`src/rtl/cpu_uart_transmitter.sv`:
```
// Buffered 8N1 UART transmitter for the CPU peripheral bus.
// Bytes are queued in a small FIFO and shifted out LSB-first, one bit per BAUD_DIV clocks.
module cpu_uart_transmitter #(
  parameter int unsigned BAUD_DIV   = 5208,
  parameter int unsigned FIFO_DEPTH = 4
) (
  input  logic       clk,
  input  logic       reset,
  input  logic       TX_EN,
  input  logic [7:0] TX_DATA,
  output logic       UART_TX,
  output logic       TX_READY,
  output logic       TX_BUSY,
  output logic       TX_DONE,
  output logic       TX_OVF
);

  localparam int unsigned DATA_W = 8;
  localparam int unsigned CNT_W  = 16;
  localparam int unsigned BIT_W  = 3;
  localparam int unsigned PTR_W  = $clog2(FIFO_DEPTH);
  localparam int unsigned OCC_W  = PTR_W + 1;

  localparam logic [CNT_W-1:0] BAUD_LAST = CNT_W'(BAUD_DIV - 1);
  localparam logic [OCC_W-1:0] OCC_FULL  = OCC_W'(FIFO_DEPTH);
  localparam logic [BIT_W-1:0] LAST_BIT  = BIT_W'(DATA_W - 1);

  typedef enum logic [1:0] {
    ST_IDLE,
    ST_START,
    ST_DATA,
    ST_STOP
  } state_t;

  state_t             state_q, state_d;
  logic [CNT_W-1:0]   cnt_q, cnt_d;
  logic [BIT_W-1:0]   bit_q, bit_d;
  logic [DATA_W-1:0]  shift_q, shift_d;
  logic [PTR_W-1:0]   wr_ptr_q, wr_ptr_d;
  logic [PTR_W-1:0]   rd_ptr_q, rd_ptr_d;
  logic [OCC_W-1:0]   occ_q, occ_d;
  logic [DATA_W-1:0]  mem [FIFO_DEPTH];

  logic tx_q, tx_d;
  logic ready_q, ready_d;
  logic busy_q, busy_d;
  logic done_q, done_d;
  logic ovf_q, ovf_d;

  logic bit_end;
  logic fifo_empty;
  logic fifo_full;
  logic push;
  logic pop;

  assign bit_end    = (cnt_q == BAUD_LAST);
  assign fifo_empty = (occ_q == '0);
  assign fifo_full  = (occ_q == OCC_FULL);
  // Fullness is judged before the edge, so a same-edge pop never frees room.
  assign push       = TX_EN && !fifo_full;

  // Frame sequencer: next state, baud counter, bit index and shift register
  always_comb begin
    state_d = state_q;
    cnt_d   = cnt_q;
    bit_d   = bit_q;
    shift_d = shift_q;
    pop     = 1'b0;
    done_d  = 1'b0;
    unique case (state_q)
      ST_IDLE: begin
        if (!fifo_empty) begin
          pop     = 1'b1;
          shift_d = mem[rd_ptr_q];
          cnt_d   = '0;
          state_d = ST_START;
        end
      end
      ST_START: begin
        if (bit_end) begin
          cnt_d   = '0;
          bit_d   = '0;
          state_d = ST_DATA;
        end else begin
          cnt_d = cnt_q + CNT_W'(1);
        end
      end
      ST_DATA: begin
        if (bit_end) begin
          cnt_d   = '0;
          shift_d = {1'b0, shift_q[DATA_W-1:1]};
          bit_d   = bit_q + BIT_W'(1);
          if (bit_q == LAST_BIT) begin
            state_d = ST_STOP;
          end
        end else begin
          cnt_d = cnt_q + CNT_W'(1);
        end
      end
      ST_STOP: begin
        if (bit_end) begin
          cnt_d  = '0;
          done_d = 1'b1;
          // Chain straight into the next start bit when more data is queued
          if (!fifo_empty) begin
            pop     = 1'b1;
            shift_d = mem[rd_ptr_q];
            state_d = ST_START;
          end else begin
            state_d = ST_IDLE;
          end
        end else begin
          cnt_d = cnt_q + CNT_W'(1);
        end
      end
      default: begin
        state_d = ST_IDLE;
      end
    endcase
  end

  // FIFO bookkeeping and registered status/line values
  always_comb begin
    wr_ptr_d = wr_ptr_q;
    rd_ptr_d = rd_ptr_q;
    tx_d     = 1'b1;
    if (push) begin
      wr_ptr_d = wr_ptr_q + PTR_W'(1);
    end
    if (pop) begin
      rd_ptr_d = rd_ptr_q + PTR_W'(1);
    end
    occ_d   = occ_q + OCC_W'(push) - OCC_W'(pop);
    ready_d = (occ_d != OCC_FULL);
    busy_d  = (state_d != ST_IDLE) || (occ_d != '0);
    ovf_d   = ovf_q || (TX_EN && fifo_full);
    unique case (state_d)
      ST_IDLE:  tx_d = 1'b1;
      ST_START: tx_d = 1'b0;
      ST_DATA:  tx_d = shift_d[0];
      ST_STOP:  tx_d = 1'b1;
      default:  tx_d = 1'b1;
    endcase
  end

  always_ff @(posedge clk or posedge reset) begin
    if (reset) begin
      state_q  <= ST_IDLE;
      cnt_q    <= '0;
      bit_q    <= '0;
      shift_q  <= '0;
      wr_ptr_q <= '0;
      rd_ptr_q <= '0;
      occ_q    <= '0;
      tx_q     <= 1'b1;
      ready_q  <= 1'b1;
      busy_q   <= 1'b0;
      done_q   <= 1'b0;
      ovf_q    <= 1'b0;
    end else begin
      state_q  <= state_d;
      cnt_q    <= cnt_d;
      bit_q    <= bit_d;
      shift_q  <= shift_d;
      wr_ptr_q <= wr_ptr_d;
      rd_ptr_q <= rd_ptr_d;
      occ_q    <= occ_d;
      tx_q     <= tx_d;
      ready_q  <= ready_d;
      busy_q   <= busy_d;
      done_q   <= done_d;
      ovf_q    <= ovf_d;
    end
  end

  // Storage needs no reset; validity is tracked by the pointers and occupancy
  always_ff @(posedge clk) begin
    if (push) begin
      mem[wr_ptr_q] <= TX_DATA;
    end
  end

  assign UART_TX  = tx_q;
  assign TX_READY = ready_q;
  assign TX_BUSY  = busy_q;
  assign TX_DONE  = done_q;
  assign TX_OVF   = ovf_q;

endmodule

```
`config.mk`:
```
export PLATFORM = ihp-sg13g2
export DESIGN_NAME = cpu_uart_transmitter
export DESIGN_NICKNAME = d
export VERILOG_FILES = /design/src/rtl/cpu_uart_transmitter.sv
export SDC_FILE = /design/constraint.sdc
export NUM_CORES = 1
export LEC_CHECK = 0
export BUFFER_PORTS_ARGS = -buffer_cell sg13g2_buf_2
export CAP_MARGIN = 20
export CORE_MARGIN = 20
export CORE_UTILIZATION = 55
export DETAILED_ROUTE_END_ITERATION = 12
export PLACE_DENSITY = 0.78
export REMOVE_ABC_BUFFERS = 1
export SYNTH_ARGS = -nofsm -noshare
export SYNTH_HDL_FRONTEND = slang
export SYNTH_SLANG_ARGS = --single-unit
```
`constraint.sdc`:
```
create_clock -name clk -period 1.5 [get_ports clk]
set_clock_uncertainty 0.15 [all_clocks]
set_input_delay 0 -clock clk [delete_from_list [all_inputs] [get_ports clk]]
set_output_delay 0 -clock clk [all_outputs]
set_load 0.1 [all_outputs]
```
==> flow_summary.html, run 1 <==
<table>
<tr><th>Metric</th><th>Value</th></tr>
<tr><th colspan="2">Logic synthesis</th></tr>
<tr><td>Flop and latch count out of synthesis</td><td>73</td></tr>
<tr><td>Share of Yosys cell area claimed by the top area cell type</td><td>0.532</td></tr>
<tr><td>Top post-synthesis cells by area</td><td>dfrbpq_1 53%, mux2_1 9.2%, mux4_1 4.5%, o21ai_1 4.3%, nand3_1 3.9%</td></tr>
<tr><td>Yosys warning count</td><td>1</td></tr>
<tr><td>Dominant register cell in the synthesized netlist</td><td>dfrbpq_1</td></tr>
<tr><td>Post-synthesis sequential area ratio</td><td>0.532</td></tr>
<tr><td>Per-instance average area after synthesis</td><td>19.1 um2</td></tr>
<tr><td>Leading post-synthesis cells by instance count</td><td>73 x dfrbpq_1, 34 x mux2_1, 32 x o21ai_1</td></tr>
<tr><td>Synth area leader</td><td>dfrbpq_1</td></tr>
<tr><td>Netlist area before placement</td><td>between 6000 and 7000 um2</td></tr>
<tr><td>Number of instances in the synthesized netlist</td><td>352</td></tr>
<tr><td>Netlist cell types</td><td>31</td></tr>
<tr><td>Most common cell in the netlist</td><td>dfrbpq_1</td></tr>
<tr><th colspan="2">Floorplanning</th></tr>
<tr><td>Overall die height</td><td>151 um</td></tr>
<tr><td>Total Die Area</td><td>22700 um2</td></tr>
<tr><td>Die Span X</td><td>between 150 and 200 um</td></tr>
<tr><td>Starting Density</td><td>0.576</td></tr>
<tr><td>Core region area</td><td>11700 um2</td></tr>
<tr><td>Number of cell rows</td><td>28</td></tr>
<tr><td>Taps Inserted</td><td>0</td></tr>
<tr><td>Number of top-level pins</td><td>16</td></tr>
<tr><th colspan="2">Setup path</th></tr>
<tr><td>Most frequent cell on the critical path</td><td>nand3_1</td></tr>
<tr><td>Crit. End Element</td><td>flop</td></tr>
<tr><td>Number of cells on the worst reg-to-reg path</td><td>7</td></tr>
<tr><td>Buffering stage count on the worst path with inverters included</td><td>1</td></tr>
<tr><td>Crit Path Max Fanout</td><td>5</td></tr>
<tr><td>Slowest stage delay, CP</td><td>0.29 ns</td></tr>
<tr><td>Cell-by-cell trace of the critical path</td><td>nand3_1 -&gt; or4_1 -&gt; or3_1 -&gt; buf_1 -&gt; nand3_1 -&gt; nand4_1 -&gt; o21ai_1</td></tr>
<tr><td>Critical Path Stages</td><td>7</td></tr>
<tr><td>Worst r2r dst</td><td>UART_TX</td></tr>
<tr><td>CP Data Arrival Time</td><td>around 1.6 ns</td></tr>
<tr><td>Critical path class</td><td>flop to flop</td></tr>
<tr><td>Startpoint of the worst-slack reg-to-reg timing path</td><td>cnt_q[2]</td></tr>
<tr><td>Slowest stage cell, crit path</td><td>or4_1</td></tr>
<tr><td>Critical Path RT</td><td>~1.5 ns</td></tr>
<tr><td>Cell family contributing the most delay on the critical path</td><td>simple AND/OR/NAND/NOR gates</td></tr>
<tr><td>Worst setup slack for register-to-register paths</td><td>-0.05 ns</td></tr>
<tr><td>Worst setup SP type</td><td>flop</td></tr>
<tr><th colspan="2">Timing</th></tr>
<tr><td>Final hold vios</td><td>0</td></tr>
<tr><td>Crit share post-route</td><td>1.03</td></tr>
<tr><td>Unrepaired setup endpoints after global routing</td><td>true</td></tr>
<tr><td>Least-Margin Pin Slew</td><td>between 0.3 and 0.4 ns</td></tr>
<tr><td>Headroom to the max-slew limit</td><td>0.867</td></tr>
<tr><td>Setup-violating endpoint count in the final report</td><td>2</td></tr>
<tr><td>Max-slew violation total from the final report</td><td>0</td></tr>
<tr><td>Peak clock frequency supported by timing</td><td>~0.64 GHz</td></tr>
<tr><td>Worst path setup slack after routing</td><td>-0.0514 ns</td></tr>
<tr><td>Pins over their fanout limit</td><td>1</td></tr>
<tr><td>Post-layout min period</td><td>1.55 ns</td></tr>
<tr><th colspan="2">Routing</th></tr>
<tr><td>Routed via count divided by cell count</td><td>6.35</td></tr>
<tr><td>Total wire length after detailed routing</td><td>11800 um</td></tr>
<tr><td>Antenna violation net count after detailed routing</td><td>0</td></tr>
<tr><td>First-pass DRT Iterations</td><td>4</td></tr>
<tr><td>Detailed Route Iter0 Violations</td><td>154</td></tr>
<tr><td>DR WL/cell</td><td>24.9 um</td></tr>
<tr><td>Metal2 wire length</td><td>6730 um</td></tr>
<tr><td>Post-route DRC</td><td>0</td></tr>
<tr><td>Metal4 WL post-DR</td><td>561 um</td></tr>
<tr><td>Count of vias placed by the detailed router</td><td>3002</td></tr>
<tr><td>Metal3 WL</td><td>4480 um</td></tr>
<tr><th colspan="2">Flow run</th></tr>
<tr><td>Max-cap check violation count</td><td>0</td></tr>
<tr><th colspan="2">Min path</th></tr>
<tr><td>Hold Crit Start</td><td>TX_DATA[5]</td></tr>
<tr><td>Class of the tightest hold or removal check</td><td>primary input to flop</td></tr>
<tr><td>Worst-case hold path end point</td><td>mem[1][5]</td></tr>
<tr><td>Hold-critical path depth</td><td>3</td></tr>
<tr><th colspan="2">Global routing</th></tr>
<tr><td>Largest net degree at the start of global routing</td><td>17</td></tr>
<tr><td>Total global routing track utilization</td><td>0.0735</td></tr>
<tr><td>First-pass GRT wire length</td><td>18600 um</td></tr>
<tr><td>Remaining Overflow, GRT</td><td>0</td></tr>
<tr><td>Number of antenna violations at the first check in global routing</td><td>0</td></tr>
<tr><td>Via count of the first global-routing pass</td><td>2921</td></tr>
<tr><th colspan="2">CTS</th></tr>
<tr><td>Number of H-tree levels</td><td>4</td></tr>
<tr><td>Clock Root Buffer</td><td>buf_4</td></tr>
<tr><td>Clock buffers created by TritonCTS</td><td>17</td></tr>
<tr><td>CTS clock-pin slew for the worst setup and hold paths</td><td>0.03 ns</td></tr>
<tr><td>Clk buf depth</td><td>2</td></tr>
<tr><td>Sinks on the clock net</td><td>73</td></tr>
<tr><td>Clock tree from TritonCTS</td><td>done</td></tr>
<tr><td>Worst-Skew Late Latency</td><td>about 0.33 ns</td></tr>
<tr><th colspan="2">Placement</th></tr>
<tr><td>Pre-CTS setup slack</td><td>-0.0934 ns</td></tr>
<tr><td>HPWL Detailed</td><td>8350 um</td></tr>
<tr><td>Routability cong.</td><td>0.477</td></tr>
<tr><td>Placed Cells</td><td>around 430</td></tr>
<tr><td>Port Buffer Count</td><td>15</td></tr>
<tr><th colspan="2">Power and ir drop</th></tr>
<tr><td>Net Sw Power</td><td>between 0.001 and 0.0015 W</td></tr>
<tr><td>Combinational cell fraction of total power</td><td>0.231</td></tr>
<tr><td>Share of total power in the clock network</td><td>0.198</td></tr>
<tr><td>Total power of the final layout</td><td>0.00673 W</td></tr>
<tr><td>Part of the power in registers</td><td>0.571</td></tr>
<tr><td>Internal Pwr Total</td><td>0.00525 W</td></tr>
<tr><td>Peak VDD IR</td><td>roughly 11 mV</td></tr>
<tr><td>Power per cell area</td><td>833 nW/um2</td></tr>
<tr><td>Leak</td><td>281 nW</td></tr>
<tr><td>Switching Share</td><td>0.220</td></tr>
<tr><th colspan="2">Finish</th></tr>
<tr><td>Final cell count without fillers</td><td>473</td></tr>
<tr><td>Ratio of cells with drive above 1 in the final layout</td><td>0.127</td></tr>
<tr><td>Net count reported at finish</td><td>479</td></tr>
<tr><td>Layout-stage area growth over the synthesis result</td><td>20.0%</td></tr>
<tr><td>Final core area utilization</td><td>0.691</td></tr>
<tr><td>Final antenna diode count</td><td>0</td></tr>
<tr><th colspan="2">Run status</th></tr>
<tr><td>Run status</td><td>finished, violations left</td></tr>
<tr><td>Failing checks</td><td>max-fanout violations, negative setup slack</td></tr>
</table>
==> stage by stage <==
| stage | hold slack (ns) | instance area, um2 | setup TNS, ns |
|---|---|---|---|
| 2_1_floorplan | -0.0247 | 6800 | -3.13 |
| 3_3_place_gp | 0.0650 | 7320 | 0 |
| 3_5_place_dp | 0.0662 | 7320 | -0.336 |
| 4_1_cts | 0.0811 | 7930 | 0 |
| 5_1_grt | 0.0789 | 8070 | -0.835 |
| 6_report | 0.101 | 8070 | -0.0831 |
==> worst min-delay path, delay by kind of cell <==
family | cells | cell delay, ns
buffers and inverters | 2 | 0.43
multiplexers | 1 | 0.09
==> routing by layer <==
metal,global-route usage,part of all wire,up-vias
Metal5,0,0.0015,-
Metal3,0.0990,0.38,94
Metal1,-,-,1536
Metal4,0,0.048,3
Metal2,0.208,0.57,1369
==> cell type report <==
cell class / count / area [um2]
clock inverters: 7 / 38.1
fillers: 529 / 3610
multi-input cells: 245 / 2960
flip-flops and latches: 73 / 3580
inverters: 13 / 70.8
repair buffers: 86 / 800
clock buffers: 17 / 392
tie cells: 32 / 232
==> how the worst max path moves through the flow <==
stage / slack [ns] / to / from
finish: -0.05 / UART_TX / cnt_q[2]
global route: -0.12 / UART_TX / cnt_q[2]
CTS: 0.006 / cnt_q[14] / cnt_q[2]
detailed placement: -0.09 / shift_q[6] / cnt_q[2]
global placement: 0.06 / rd_ptr_q[0] / cnt_q[4]
floorplan: -0.26 / cnt_q[15] / state_q[1]
==> flip-flops by register name, summed over array words and instances, names as in the netlist <==
| name | flops |
|---|---|
| shift_q | 8 |
| rd_ptr_q | 2 |
| occ_q | 3 |
| TX_OVF | 1 |
| cnt_q | 16 |
| state_q | 2 |
| mem | 32 |
| wr_ptr_q | 2 |
| TX_BUSY | 1 |
| TX_READY | 1 |
| bit_q | 3 |
| UART_TX | 1 |
| TX_DONE | 1 |
==> logic make-up after synthesis <==
logic type / Yosys count / synth area share
xor gates and xnor gates: 8 / 0.0173
AOI/OAI and AO/OA: 70 / 0.104
buffers and inverters: 33 / 0.0335
DFF: 73 / 0.532
and+or+nand+nor: 125 / 0.175
other: 1 / 0.00108
muxes: 42 / 0.137
==> power groups by stage <==
stage | combinational [W] | clock (W) | sequential [W]
after floorplan | 0.00106 | 0 | 0.00387
after global placement | 0.00143 | 0 | 0.00383
after detailed placement | 0.00148 | 0 | 0.00387
after CTS | 0.00151 | 0.00136 | 0.00384
after global routing | 0.00167 | 0.00143 | 0.00390
final | 0.00155 | 0.00133 | 0.00384
==> what timing repair did <==
item                                    in CTS  in global routing
endpoints found under the setup margin      17                 37
hold buffers                                10                  0
resized for setup                            5                 12
pin swaps                                    3                 27
setup buffers                                1                 10
endpoints found under the hold margin       43                  0
gates cloned                                 0                  0
==> placed cells by master, fill, tap and decap left out, types with 5 or more instances in the layout <==
cell type,instances
a21o_1,12
a21oi_1,15
a22oi_1,10
and2_1,11
buf_1,47
buf_2,23
buf_4,7
buf_8,16
dfrbpq_1,71
dlygate4sd3_1,10
inv_1,20
mux2_1,34
mux4_1,8
nand2_1,26
nand2b_1,11
nand3_1,29
nor2_1,11
nor3_1,7
nor4_2,5
o21ai_1,32
or4_1,5
tiehi,32
No activity file was read; power rests on OpenSTA's default activity.
==> run 2, diff against run 1 <==
--- a/config.mk
+++ b/config.mk
@@ -6,10 +6,11 @@
 export NUM_CORES = 1
 export LEC_CHECK = 0
 export BUFFER_PORTS_ARGS = -buffer_cell sg13g2_buf_2
-export CAP_MARGIN = 20
 export CORE_MARGIN = 20
 export CORE_UTILIZATION = 55
+export CTS_CLUSTER_SIZE = 8
 export DETAILED_ROUTE_END_ITERATION = 12
+export HOLD_SLACK_MARGIN = 0.15
 export PLACE_DENSITY = 0.78
 export REMOVE_ABC_BUFFERS = 1
 export SYNTH_ARGS = -nofsm -noshare
==> flow_summary.html, run 2 (same netlist as run 1, synthesis figures left out) <==
<table>
<tr><th>Metric</th><th>Value</th></tr>
<tr><th colspan="2">Timing</th></tr>
<tr><td>Least-Margin Pin Slew</td><td>0.338 ns (+0.00551 ns)</td></tr>
<tr><td>Headroom to the max-slew limit</td><td>0.865 (-0.00220)</td></tr>
<tr><td>Setup-violating endpoint count in the final report</td><td>4 (+2)</td></tr>
<tr><td>Post-layout min period</td><td>1.52 ns (-0.0285 ns)</td></tr>
<tr><td>Pins over their fanout limit</td><td>1 (unchanged)</td></tr>
<tr><td>Unrepaired setup endpoints after global routing</td><td>true</td></tr>
<tr><td>Max-slew violation total from the final report</td><td>0 (unchanged)</td></tr>
<tr><td>Peak clock frequency supported by timing</td><td>0.657 GHz (+1.9%)</td></tr>
<tr><td>Worst path setup slack after routing</td><td>-0.0229 ns (+0.0285 ns)</td></tr>
<tr><td>Crit share post-route</td><td>1.02 (-0.0190)</td></tr>
<tr><td>Final hold vios</td><td>0 (unchanged)</td></tr>
<tr><th colspan="2">Floorplanning</th></tr>
<tr><td>Number of cell rows</td><td>28 (unchanged)</td></tr>
<tr><td>Starting Density</td><td>0.576 (unchanged)</td></tr>
<tr><td>Taps Inserted</td><td>0 (unchanged)</td></tr>
<tr><td>Overall die height</td><td>151 um (unchanged)</td></tr>
<tr><td>Total Die Area</td><td>22700 um2 (unchanged)</td></tr>
<tr><td>Number of top-level pins</td><td>16 (unchanged)</td></tr>
<tr><td>Core region area</td><td>11700 um2 (unchanged)</td></tr>
<tr><td>Die Span X</td><td>151 um (unchanged)</td></tr>
<tr><th colspan="2">Flow run</th></tr>
<tr><td>Max-cap check violation count</td><td>0 (unchanged)</td></tr>
<tr><th colspan="2">Finish</th></tr>
<tr><td>Net count reported at finish</td><td>489 (+2.1%)</td></tr>
<tr><td>Final antenna diode count</td><td>0 (unchanged)</td></tr>
<tr><td>Registers with the most flip-flops</td><td>mem x32, cnt_q x16, shift_q x8</td></tr>
<tr><td>Commonest non-fill, non-tap cell in the layout</td><td>dfrbpq_1</td></tr>
<tr><td>Finished layout cell area</td><td>8250 um2 (+2.2%)</td></tr>
<tr><td>Commonest cells after routing, fill and taps aside</td><td>71 x dfrbpq_1, 47 x buf_1, 34 x mux2_1</td></tr>
<tr><td>Ratio of cells with drive above 1 in the final layout</td><td>0.124 (-0.00263)</td></tr>
<tr><td>Final core area utilization</td><td>0.706 (+0.0151)</td></tr>
<tr><td>Layout-stage area growth over the synthesis result</td><td>22.7%</td></tr>
<tr><td>Number of flip-flops under the largest register name</td><td>32 (unchanged)</td></tr>
<tr><td>Final cell count without fillers</td><td>483 (+2.1%)</td></tr>
<tr><td>Register with the most flip-flops</td><td>mem</td></tr>
<tr><th colspan="2">Routing</th></tr>
<tr><td>Post-route DRC</td><td>0 (unchanged)</td></tr>
<tr><td>First-pass DRT Iterations</td><td>4 (unchanged)</td></tr>
<tr><td>Count of vias placed by the detailed router</td><td>3068 (+2.2%)</td></tr>
<tr><td>Routed via count divided by cell count</td><td>6.35 (about the same)</td></tr>
<tr><td>DR WL/cell</td><td>25.8 um (+3.5%)</td></tr>
<tr><td>Total wire length after detailed routing</td><td>12500 um (+5.7%)</td></tr>
<tr><td>Antenna violation net count after detailed routing</td><td>0 (unchanged)</td></tr>
<tr><td>Detailed Route Iter0 Violations</td><td>201 (+31%)</td></tr>
<tr><th colspan="2">Setup path</th></tr>
<tr><td>Crit. End Element</td><td>flop</td></tr>
<tr><td>Critical Path RT</td><td>1.56 ns (+0.03 ns)</td></tr>
<tr><td>CP Data Arrival Time</td><td>1.58 ns (about the same)</td></tr>
<tr><td>Number of cells on the worst reg-to-reg path</td><td>7 (unchanged)</td></tr>
<tr><td>Critical path class</td><td>flop to flop</td></tr>
<tr><td>Crit Path Max Fanout</td><td>7 (+2)</td></tr>
<tr><td>Crit path launch</td><td>cnt_q[2]</td></tr>
<tr><td>Startpoint of the worst-slack reg-to-reg timing path</td><td>cnt_q[2]</td></tr>
<tr><td>Worst r2r dst</td><td>shift_q[6]</td></tr>
<tr><td>Worst setup slack for register-to-register paths</td><td>-0.02 ns (+0.03 ns)</td></tr>
<tr><td>Worst setup SP type</td><td>flop</td></tr>
<tr><th colspan="2">CTS</th></tr>
<tr><td>Clock tree from TritonCTS</td><td>done</td></tr>
<tr><td>Clk buf depth</td><td>2 (unchanged)</td></tr>
<tr><td>Sinks on the clock net</td><td>73 (unchanged)</td></tr>
<tr><td>Number of H-tree levels</td><td>4 (unchanged)</td></tr>
<tr><td>Clock Root Buffer</td><td>buf_4</td></tr>
<tr><td>Clock buffers created by TritonCTS</td><td>17 (unchanged)</td></tr>
<tr><td>CTS clock-pin slew for the worst setup and hold paths</td><td>0.03 ns (about the same)</td></tr>
<tr><td>Worst-Skew Late Latency</td><td>0.33 ns (about the same)</td></tr>
<tr><th colspan="2">Min path</th></tr>
<tr><td>Worst-case hold path end point</td><td>cnt_q[5]</td></tr>
<tr><td>Hold-critical path depth</td><td>1 (-2)</td></tr>
<tr><td>Hold Crit Start</td><td>cnt_q[5]</td></tr>
<tr><td>Class of the tightest hold or removal check</td><td>flop to flop</td></tr>
<tr><th colspan="2">Run status</th></tr>
<tr><td>Run status</td><td>finished, violations left</td></tr>
<tr><td>Failing checks</td><td>max-fanout violations, negative setup slack</td></tr>
<tr><th colspan="2">Global routing</th></tr>
<tr><td>Total global routing track utilization</td><td>0.0771 (+0.00360)</td></tr>
<tr><td>Metal3 GRT Util</td><td>0.101 (+0.00206)</td></tr>
<tr><td>Via count of the first global-routing pass</td><td>3020 (+3.4%)</td></tr>
<tr><td>Number of antenna violations at the first check in global routing</td><td>0 (unchanged)</td></tr>
<tr><td>Most used routing layer in global routing</td><td>Metal2</td></tr>
<tr><td>First-pass GRT wire length</td><td>19500 um (+4.7%)</td></tr>
<tr><td>Largest net degree at the start of global routing</td><td>17 (unchanged)</td></tr>
<tr><td>Metal4 Usage GRT</td><td>0 (unchanged)</td></tr>
<tr><td>Remaining Overflow, GRT</td><td>0 (unchanged)</td></tr>
<tr><td>Grt Metal2 use</td><td>0.222 (+0.0138)</td></tr>
<tr><th colspan="2">Placement</th></tr>
<tr><td>HPWL Detailed</td><td>8350 um (unchanged)</td></tr>
<tr><td>Port Buffer Count</td><td>15 (unchanged)</td></tr>
<tr><td>Routability cong.</td><td>0.477 (unchanged)</td></tr>
<tr><td>Pre-CTS setup slack</td><td>-0.0934 ns (unchanged)</td></tr>
<tr><td>Placed Cells</td><td>428 (unchanged)</td></tr>
<tr><td>Placed Instance Area</td><td>7320 um2 (unchanged)</td></tr>
<tr><th colspan="2">Power and ir drop</th></tr>
<tr><td>Leak</td><td>276 nW (-1.6%)</td></tr>
<tr><td>Total power of the final layout</td><td>0.00679 W (+0.95%)</td></tr>
<tr><td>Peak VDD IR</td><td>17.8 mV (+56%)</td></tr>
<tr><td>Power per cell area</td><td>823 nW/um2 (-1.2%)</td></tr>
</table>
==> run 2: per-stage QoR <==
stage	setup TNS [ns]	hold WS, ns
3_5_place_dp	-0.336	0.0662
5_1_grt	-0.804	0.178
3_3_place_gp	0	0.0650
4_1_cts	0	0.167
6_report	-0.0607	0.164
2_1_floorplan	-3.13	-0.0247
==> run 2: final cells by class <==
cell class	instances	area, um2
clock buffer	17	392
timing repair buffer	96	978
tie	32	232
multi-input combinational	245	2960
inverter	13	70.8
fill	507	3430
clock inverter	7	38.1
sequential	73	3580
==> run 2: per-layer routing <==
layer   vias to the layer above  wire length (um)
Metal5                        -                21
Metal4                        2               653
Metal3                       93              4690
Metal2                     1419              7100
Metal1                     1554                 -
==> run 2: report_power, final <==
part | internal [W] | switching, W
registers | 0.00356 | 0.000294
logic | 0.000895 | 0.000702
clock network | 0.000816 | 0.000527
total | 0.00527 | 0.00152
==> run 2: worst max path at each step <==
| stage | to | cells after the start |
|---|---|---|
| after global placement | rd_ptr_q[0] | 6 |
| after global routing | UART_TX | 7 |
| after floorplan | cnt_q[15] | 5 |
| final | shift_q[6] | 7 |
| after CTS | cnt_q[14] | 8 |
| after detailed placement | shift_q[6] | 7 |
==> run 2: timing repair <==
| item | in CTS | in global routing |
|---|---|---|
| endpoints found under the setup margin | 17 | 33 |
| pin swaps | 3 | 28 |
| gates cloned | 0 | 0 |
| hold buffers | 20 | 0 |
| setup buffers | 1 | 10 |
| gates resized for setup | 5 | 13 |
| endpoints found under the hold margin | 65 | 0 |
==> run 2: critical path: stages (launching register included) <==
cell      delay (ns)
dfrbpq_2        0.20
nand3_1         0.12
or4_1           0.29
nor4_2          0.18
buf_4           0.18
a22oi_1         0.09
nand2b_1        0.13
nand3_1         0.07
==> run 3, diff against run 2 <==
--- a/config.mk
+++ b/config.mk
@@ -5,7 +5,7 @@
 export SDC_FILE = /design/constraint.sdc
 export NUM_CORES = 1
 export LEC_CHECK = 0
-export BUFFER_PORTS_ARGS = -buffer_cell sg13g2_buf_2
+export BUFFER_PORTS_ARGS = -buffer_cell sg13g2_buf_1
 export CORE_MARGIN = 20
 export CORE_UTILIZATION = 55
 export CTS_CLUSTER_SIZE = 8
==> flow_summary.html, run 3 (same netlist as run 1, synthesis figures left out) <==
<table>
<tr><th>Metric</th><th>Value</th></tr>
<tr><th colspan="2">CTS</th></tr>
<tr><td>Clk buf depth</td><td>2 (unchanged)</td></tr>
<tr><td>Number of H-tree levels</td><td>4 (unchanged)</td></tr>
<tr><td>Clock tree from TritonCTS</td><td>done</td></tr>
<tr><td>Clock buffers created by TritonCTS</td><td>17 (unchanged)</td></tr>
<tr><td>Worst-Skew Late Latency</td><td>0.33 ns (about the same)</td></tr>
<tr><td>Clock Root Buffer</td><td>buf_4</td></tr>
<tr><td>Sinks on the clock net</td><td>73 (unchanged)</td></tr>
<tr><td>CTS clock-pin slew for the worst setup and hold paths</td><td>0.03 ns (about the same)</td></tr>
<tr><th colspan="2">Placement</th></tr>
<tr><td>Routability cong.</td><td>0.472 (-1.0%)</td></tr>
<tr><td>Port Buffer Count</td><td>15 (unchanged)</td></tr>
<tr><td>Placed Cells</td><td>431 (+0.70%)</td></tr>
<tr><td>Pre-CTS setup slack</td><td>-0.0504 ns (+0.0430 ns)</td></tr>
<tr><td>Placed Instance Area</td><td>7320 um2 (about the same)</td></tr>
<tr><td>HPWL Detailed</td><td>8290 um (-0.73%)</td></tr>
<tr><th colspan="2">Finish</th></tr>
<tr><td>Register with the most flip-flops</td><td>mem</td></tr>
<tr><td>Ratio of cells with drive above 1 in the final layout</td><td>0.111 (-0.0131)</td></tr>
<tr><td>Final antenna diode count</td><td>0 (unchanged)</td></tr>
<tr><td>Commonest non-fill, non-tap cell in the layout</td><td>dfrbpq_1</td></tr>
<tr><td>Finished layout cell area</td><td>8260 um2 (+0.13%)</td></tr>
<tr><td>Net count reported at finish</td><td>492 (+0.61%)</td></tr>
<tr><td>Number of flip-flops under the largest register name</td><td>32 (unchanged)</td></tr>
<tr><td>Commonest cells after routing, fill and taps aside</td><td>69 x dfrbpq_1, 59 x buf_1, 34 x mux2_1</td></tr>
<tr><td>Registers with the most flip-flops</td><td>mem x32, cnt_q x16, shift_q x8</td></tr>
<tr><td>Final cell count without fillers</td><td>486 (+0.62%)</td></tr>
<tr><td>Layout-stage area growth over the synthesis result</td><td>22.8%</td></tr>
<tr><th colspan="2">Timing</th></tr>
<tr><td>Pins over their fanout limit</td><td>1 (unchanged)</td></tr>
<tr><td>Least-Margin Pin Slew</td><td>0.423 ns (+0.0852 ns)</td></tr>
<tr><td>Unrepaired setup endpoints after global routing</td><td>true</td></tr>
<tr><td>Post-layout min period</td><td>1.46 ns (-0.0612 ns)</td></tr>
<tr><td>Headroom to the max-slew limit</td><td>0.831 (-0.0340)</td></tr>
<tr><td>Worst path setup slack after routing</td><td>0.0382 ns (+0.0612 ns)</td></tr>
<tr><td>Worst-case hold slack</td><td>0.153 ns (-0.0107 ns)</td></tr>
<tr><td>Crit share post-route</td><td>0.975 (-0.0408)</td></tr>
<tr><td>Setup-violating endpoint count in the final report</td><td>0 (-4)</td></tr>
<tr><td>Final hold vios</td><td>0 (unchanged)</td></tr>
<tr><td>Peak clock frequency supported by timing</td><td>0.684 GHz (+4.2%)</td></tr>
<tr><td>Max-slew violation total from the final report</td><td>0 (unchanged)</td></tr>
<tr><th colspan="2">Power and ir drop</th></tr>
<tr><td>Leak</td><td>273 nW (-0.99%)</td></tr>
<tr><td>Power per cell area</td><td>818 nW/um2 (-0.64%)</td></tr>
<tr><td>Total power of the final layout</td><td>0.00676 W (-0.51%)</td></tr>
<tr><td>Peak VDD IR</td><td>10.7 mV (-40%)</td></tr>
<tr><th colspan="2">Floorplanning</th></tr>
<tr><td>Die Span X</td><td>151 um (unchanged)</td></tr>
<tr><td>Number of cell rows</td><td>28 (unchanged)</td></tr>
<tr><td>Number of top-level pins</td><td>16 (unchanged)</td></tr>
<tr><td>Core region area</td><td>11700 um2 (unchanged)</td></tr>
<tr><td>Total Die Area</td><td>22700 um2 (unchanged)</td></tr>
<tr><td>Starting Density</td><td>0.576 (unchanged)</td></tr>
<tr><td>Overall die height</td><td>151 um (unchanged)</td></tr>
<tr><td>Taps Inserted</td><td>0 (unchanged)</td></tr>
<tr><th colspan="2">Setup path</th></tr>
<tr><td>Slowest stage delay, CP</td><td>0.24 ns (-0.05 ns)</td></tr>
<tr><td>Crit. End Element</td><td>flop</td></tr>
<tr><td>Crit Path Max Fanout</td><td>5 (-2)</td></tr>
<tr><td>Worst setup SP type</td><td>flop</td></tr>
<tr><td>Buffering stage count on the worst path with inverters included</td><td>1 (unchanged)</td></tr>
<tr><td>Slowest stage cell, crit path</td><td>or4_1</td></tr>
<tr><td>Critical Path RT</td><td>1.54 ns (-0.02 ns)</td></tr>
<tr><td>CP Data Arrival Time</td><td>1.51 ns (-0.07 ns)</td></tr>
<tr><td>Cell family contributing the most delay on the critical path</td><td>simple AND/OR/NAND/NOR gates</td></tr>
<tr><td>Cell-by-cell trace of the critical path</td><td>nand3_1 -&gt; or4_1 -&gt; or3_2 -&gt; buf_8 -&gt; nor4_2 -&gt; a21oi_1 -&gt; o21ai_1</td></tr>
<tr><td>Worst setup slack for register-to-register paths</td><td>0.04 ns (+0.06 ns)</td></tr>
<tr><td>Critical path class</td><td>flop to flop</td></tr>
<tr><th colspan="2">Routing</th></tr>
<tr><td>Post-route DRC</td><td>0 (unchanged)</td></tr>
<tr><td>Count of vias placed by the detailed router</td><td>3028 (-1.3%)</td></tr>
<tr><td>Antenna violation net count after detailed routing</td><td>0 (unchanged)</td></tr>
<tr><td>DR WL/cell</td><td>24.6 um (-4.7%)</td></tr>
<tr><td>Routed via count divided by cell count</td><td>6.23 (-1.9%)</td></tr>
<tr><td>Detailed Route Iter0 Violations</td><td>168 (-16%)</td></tr>
<tr><td>First-pass DRT Iterations</td><td>4 (unchanged)</td></tr>
<tr><td>Total wire length after detailed routing</td><td>11900 um (-4.1%)</td></tr>
<tr><th colspan="2">Run status</th></tr>
<tr><td>Run status</td><td>finished, violations left</td></tr>
<tr><td>Failing checks</td><td>max-fanout violations</td></tr>
<tr><th colspan="2">Flow run</th></tr>
<tr><td>Max-cap check violation count</td><td>0 (unchanged)</td></tr>
<tr><th colspan="2">Global routing</th></tr>
<tr><td>Remaining Overflow, GRT</td><td>0 (unchanged)</td></tr>
<tr><td>First-pass GRT wire length</td><td>18600 um (-4.5%)</td></tr>
<tr><td>Largest net degree at the start of global routing</td><td>17 (unchanged)</td></tr>
<tr><td>Total global routing track utilization</td><td>0.0730 (-0.00418)</td></tr>
<tr><td>Number of antenna violations at the first check in global routing</td><td>0 (unchanged)</td></tr>
<tr><td>Via count of the first global-routing pass</td><td>2999 (-0.70%)</td></tr>
<tr><th colspan="2">Min path</th></tr>
<tr><td>Class of the tightest hold or removal check</td><td>flop to flop</td></tr>
</table>
## run 3: changes by cell type in the layout (fill, tap and decap cells not counted), sizes merged
cell / delta
buf: +3
## run 3: worst register-to-register path: stages, from the launching register on
cell	delay, ns
dfrbpq_2	0.19
nand3_1	0.12
or4_1	0.24
or3_2	0.24
buf_8	0.10
nor4_2	0.11
a21oi_1	0.07
o21ai_1	0.10
## run 3: where the power goes
group          switching, W  internal, W
Sequential         0.000288      0.00356
Clock              0.000520     0.000816
Combinational      0.000685     0.000886
Total               0.00149      0.00527
## run 3: cell type report
type / count / area [um2]
Clock buffer: 17 / 392
Clock inverter: 7 / 38.1
Fill cell: 508 / 3420
Inverter: 13 / 70.8
Multi-Input combinational cell: 245 / 2970
Sequential cell: 73 / 3580
Tie cell: 32 / 232
Timing Repair Buffer: 99 / 978
## run 3: worst paths after layout
path                       startpoint        end  depth (start not counted)
hold reg to reg              cnt_q[5]   cnt_q[5]                          1
min in group asynchronous       reset    TX_BUSY                          3
hold / removal               cnt_q[5]   cnt_q[5]                          1
setup / recovery             cnt_q[0]   bit_q[2]                          7
max in group asynchronous       reset  cnt_q[10]                          5
setup reg to reg             cnt_q[0]   bit_q[2]                          7
## run 3: layer usage
layer	global-route usage	routed length, um
Metal2	0.196	6870
Metal3	0.106	4700
Metal4	0	372
Metal5	0	0
## run 3: stage by stage
stage | utilization | TNS, ns
detailed placement | 0.626 | -0.361
global route | 0.707 | -0.300
finish | 0.707 | 0
floorplan | - | -3.13
global placement | 0.626 | 0
CTS | 0.693 | 0
## run 3: what timing repair did
| item | 4_1_cts | 5_1_grt |
|---|---|---|
| setup buffers | 2 | 9 |
| gates resized for setup | 4 | 18 |
| endpoints found under the setup margin | 16 | 40 |
| pin swaps | 3 | 20 |
| hold endpoints to repair | 65 | 0 |
| hold buffers | 20 | 0 |
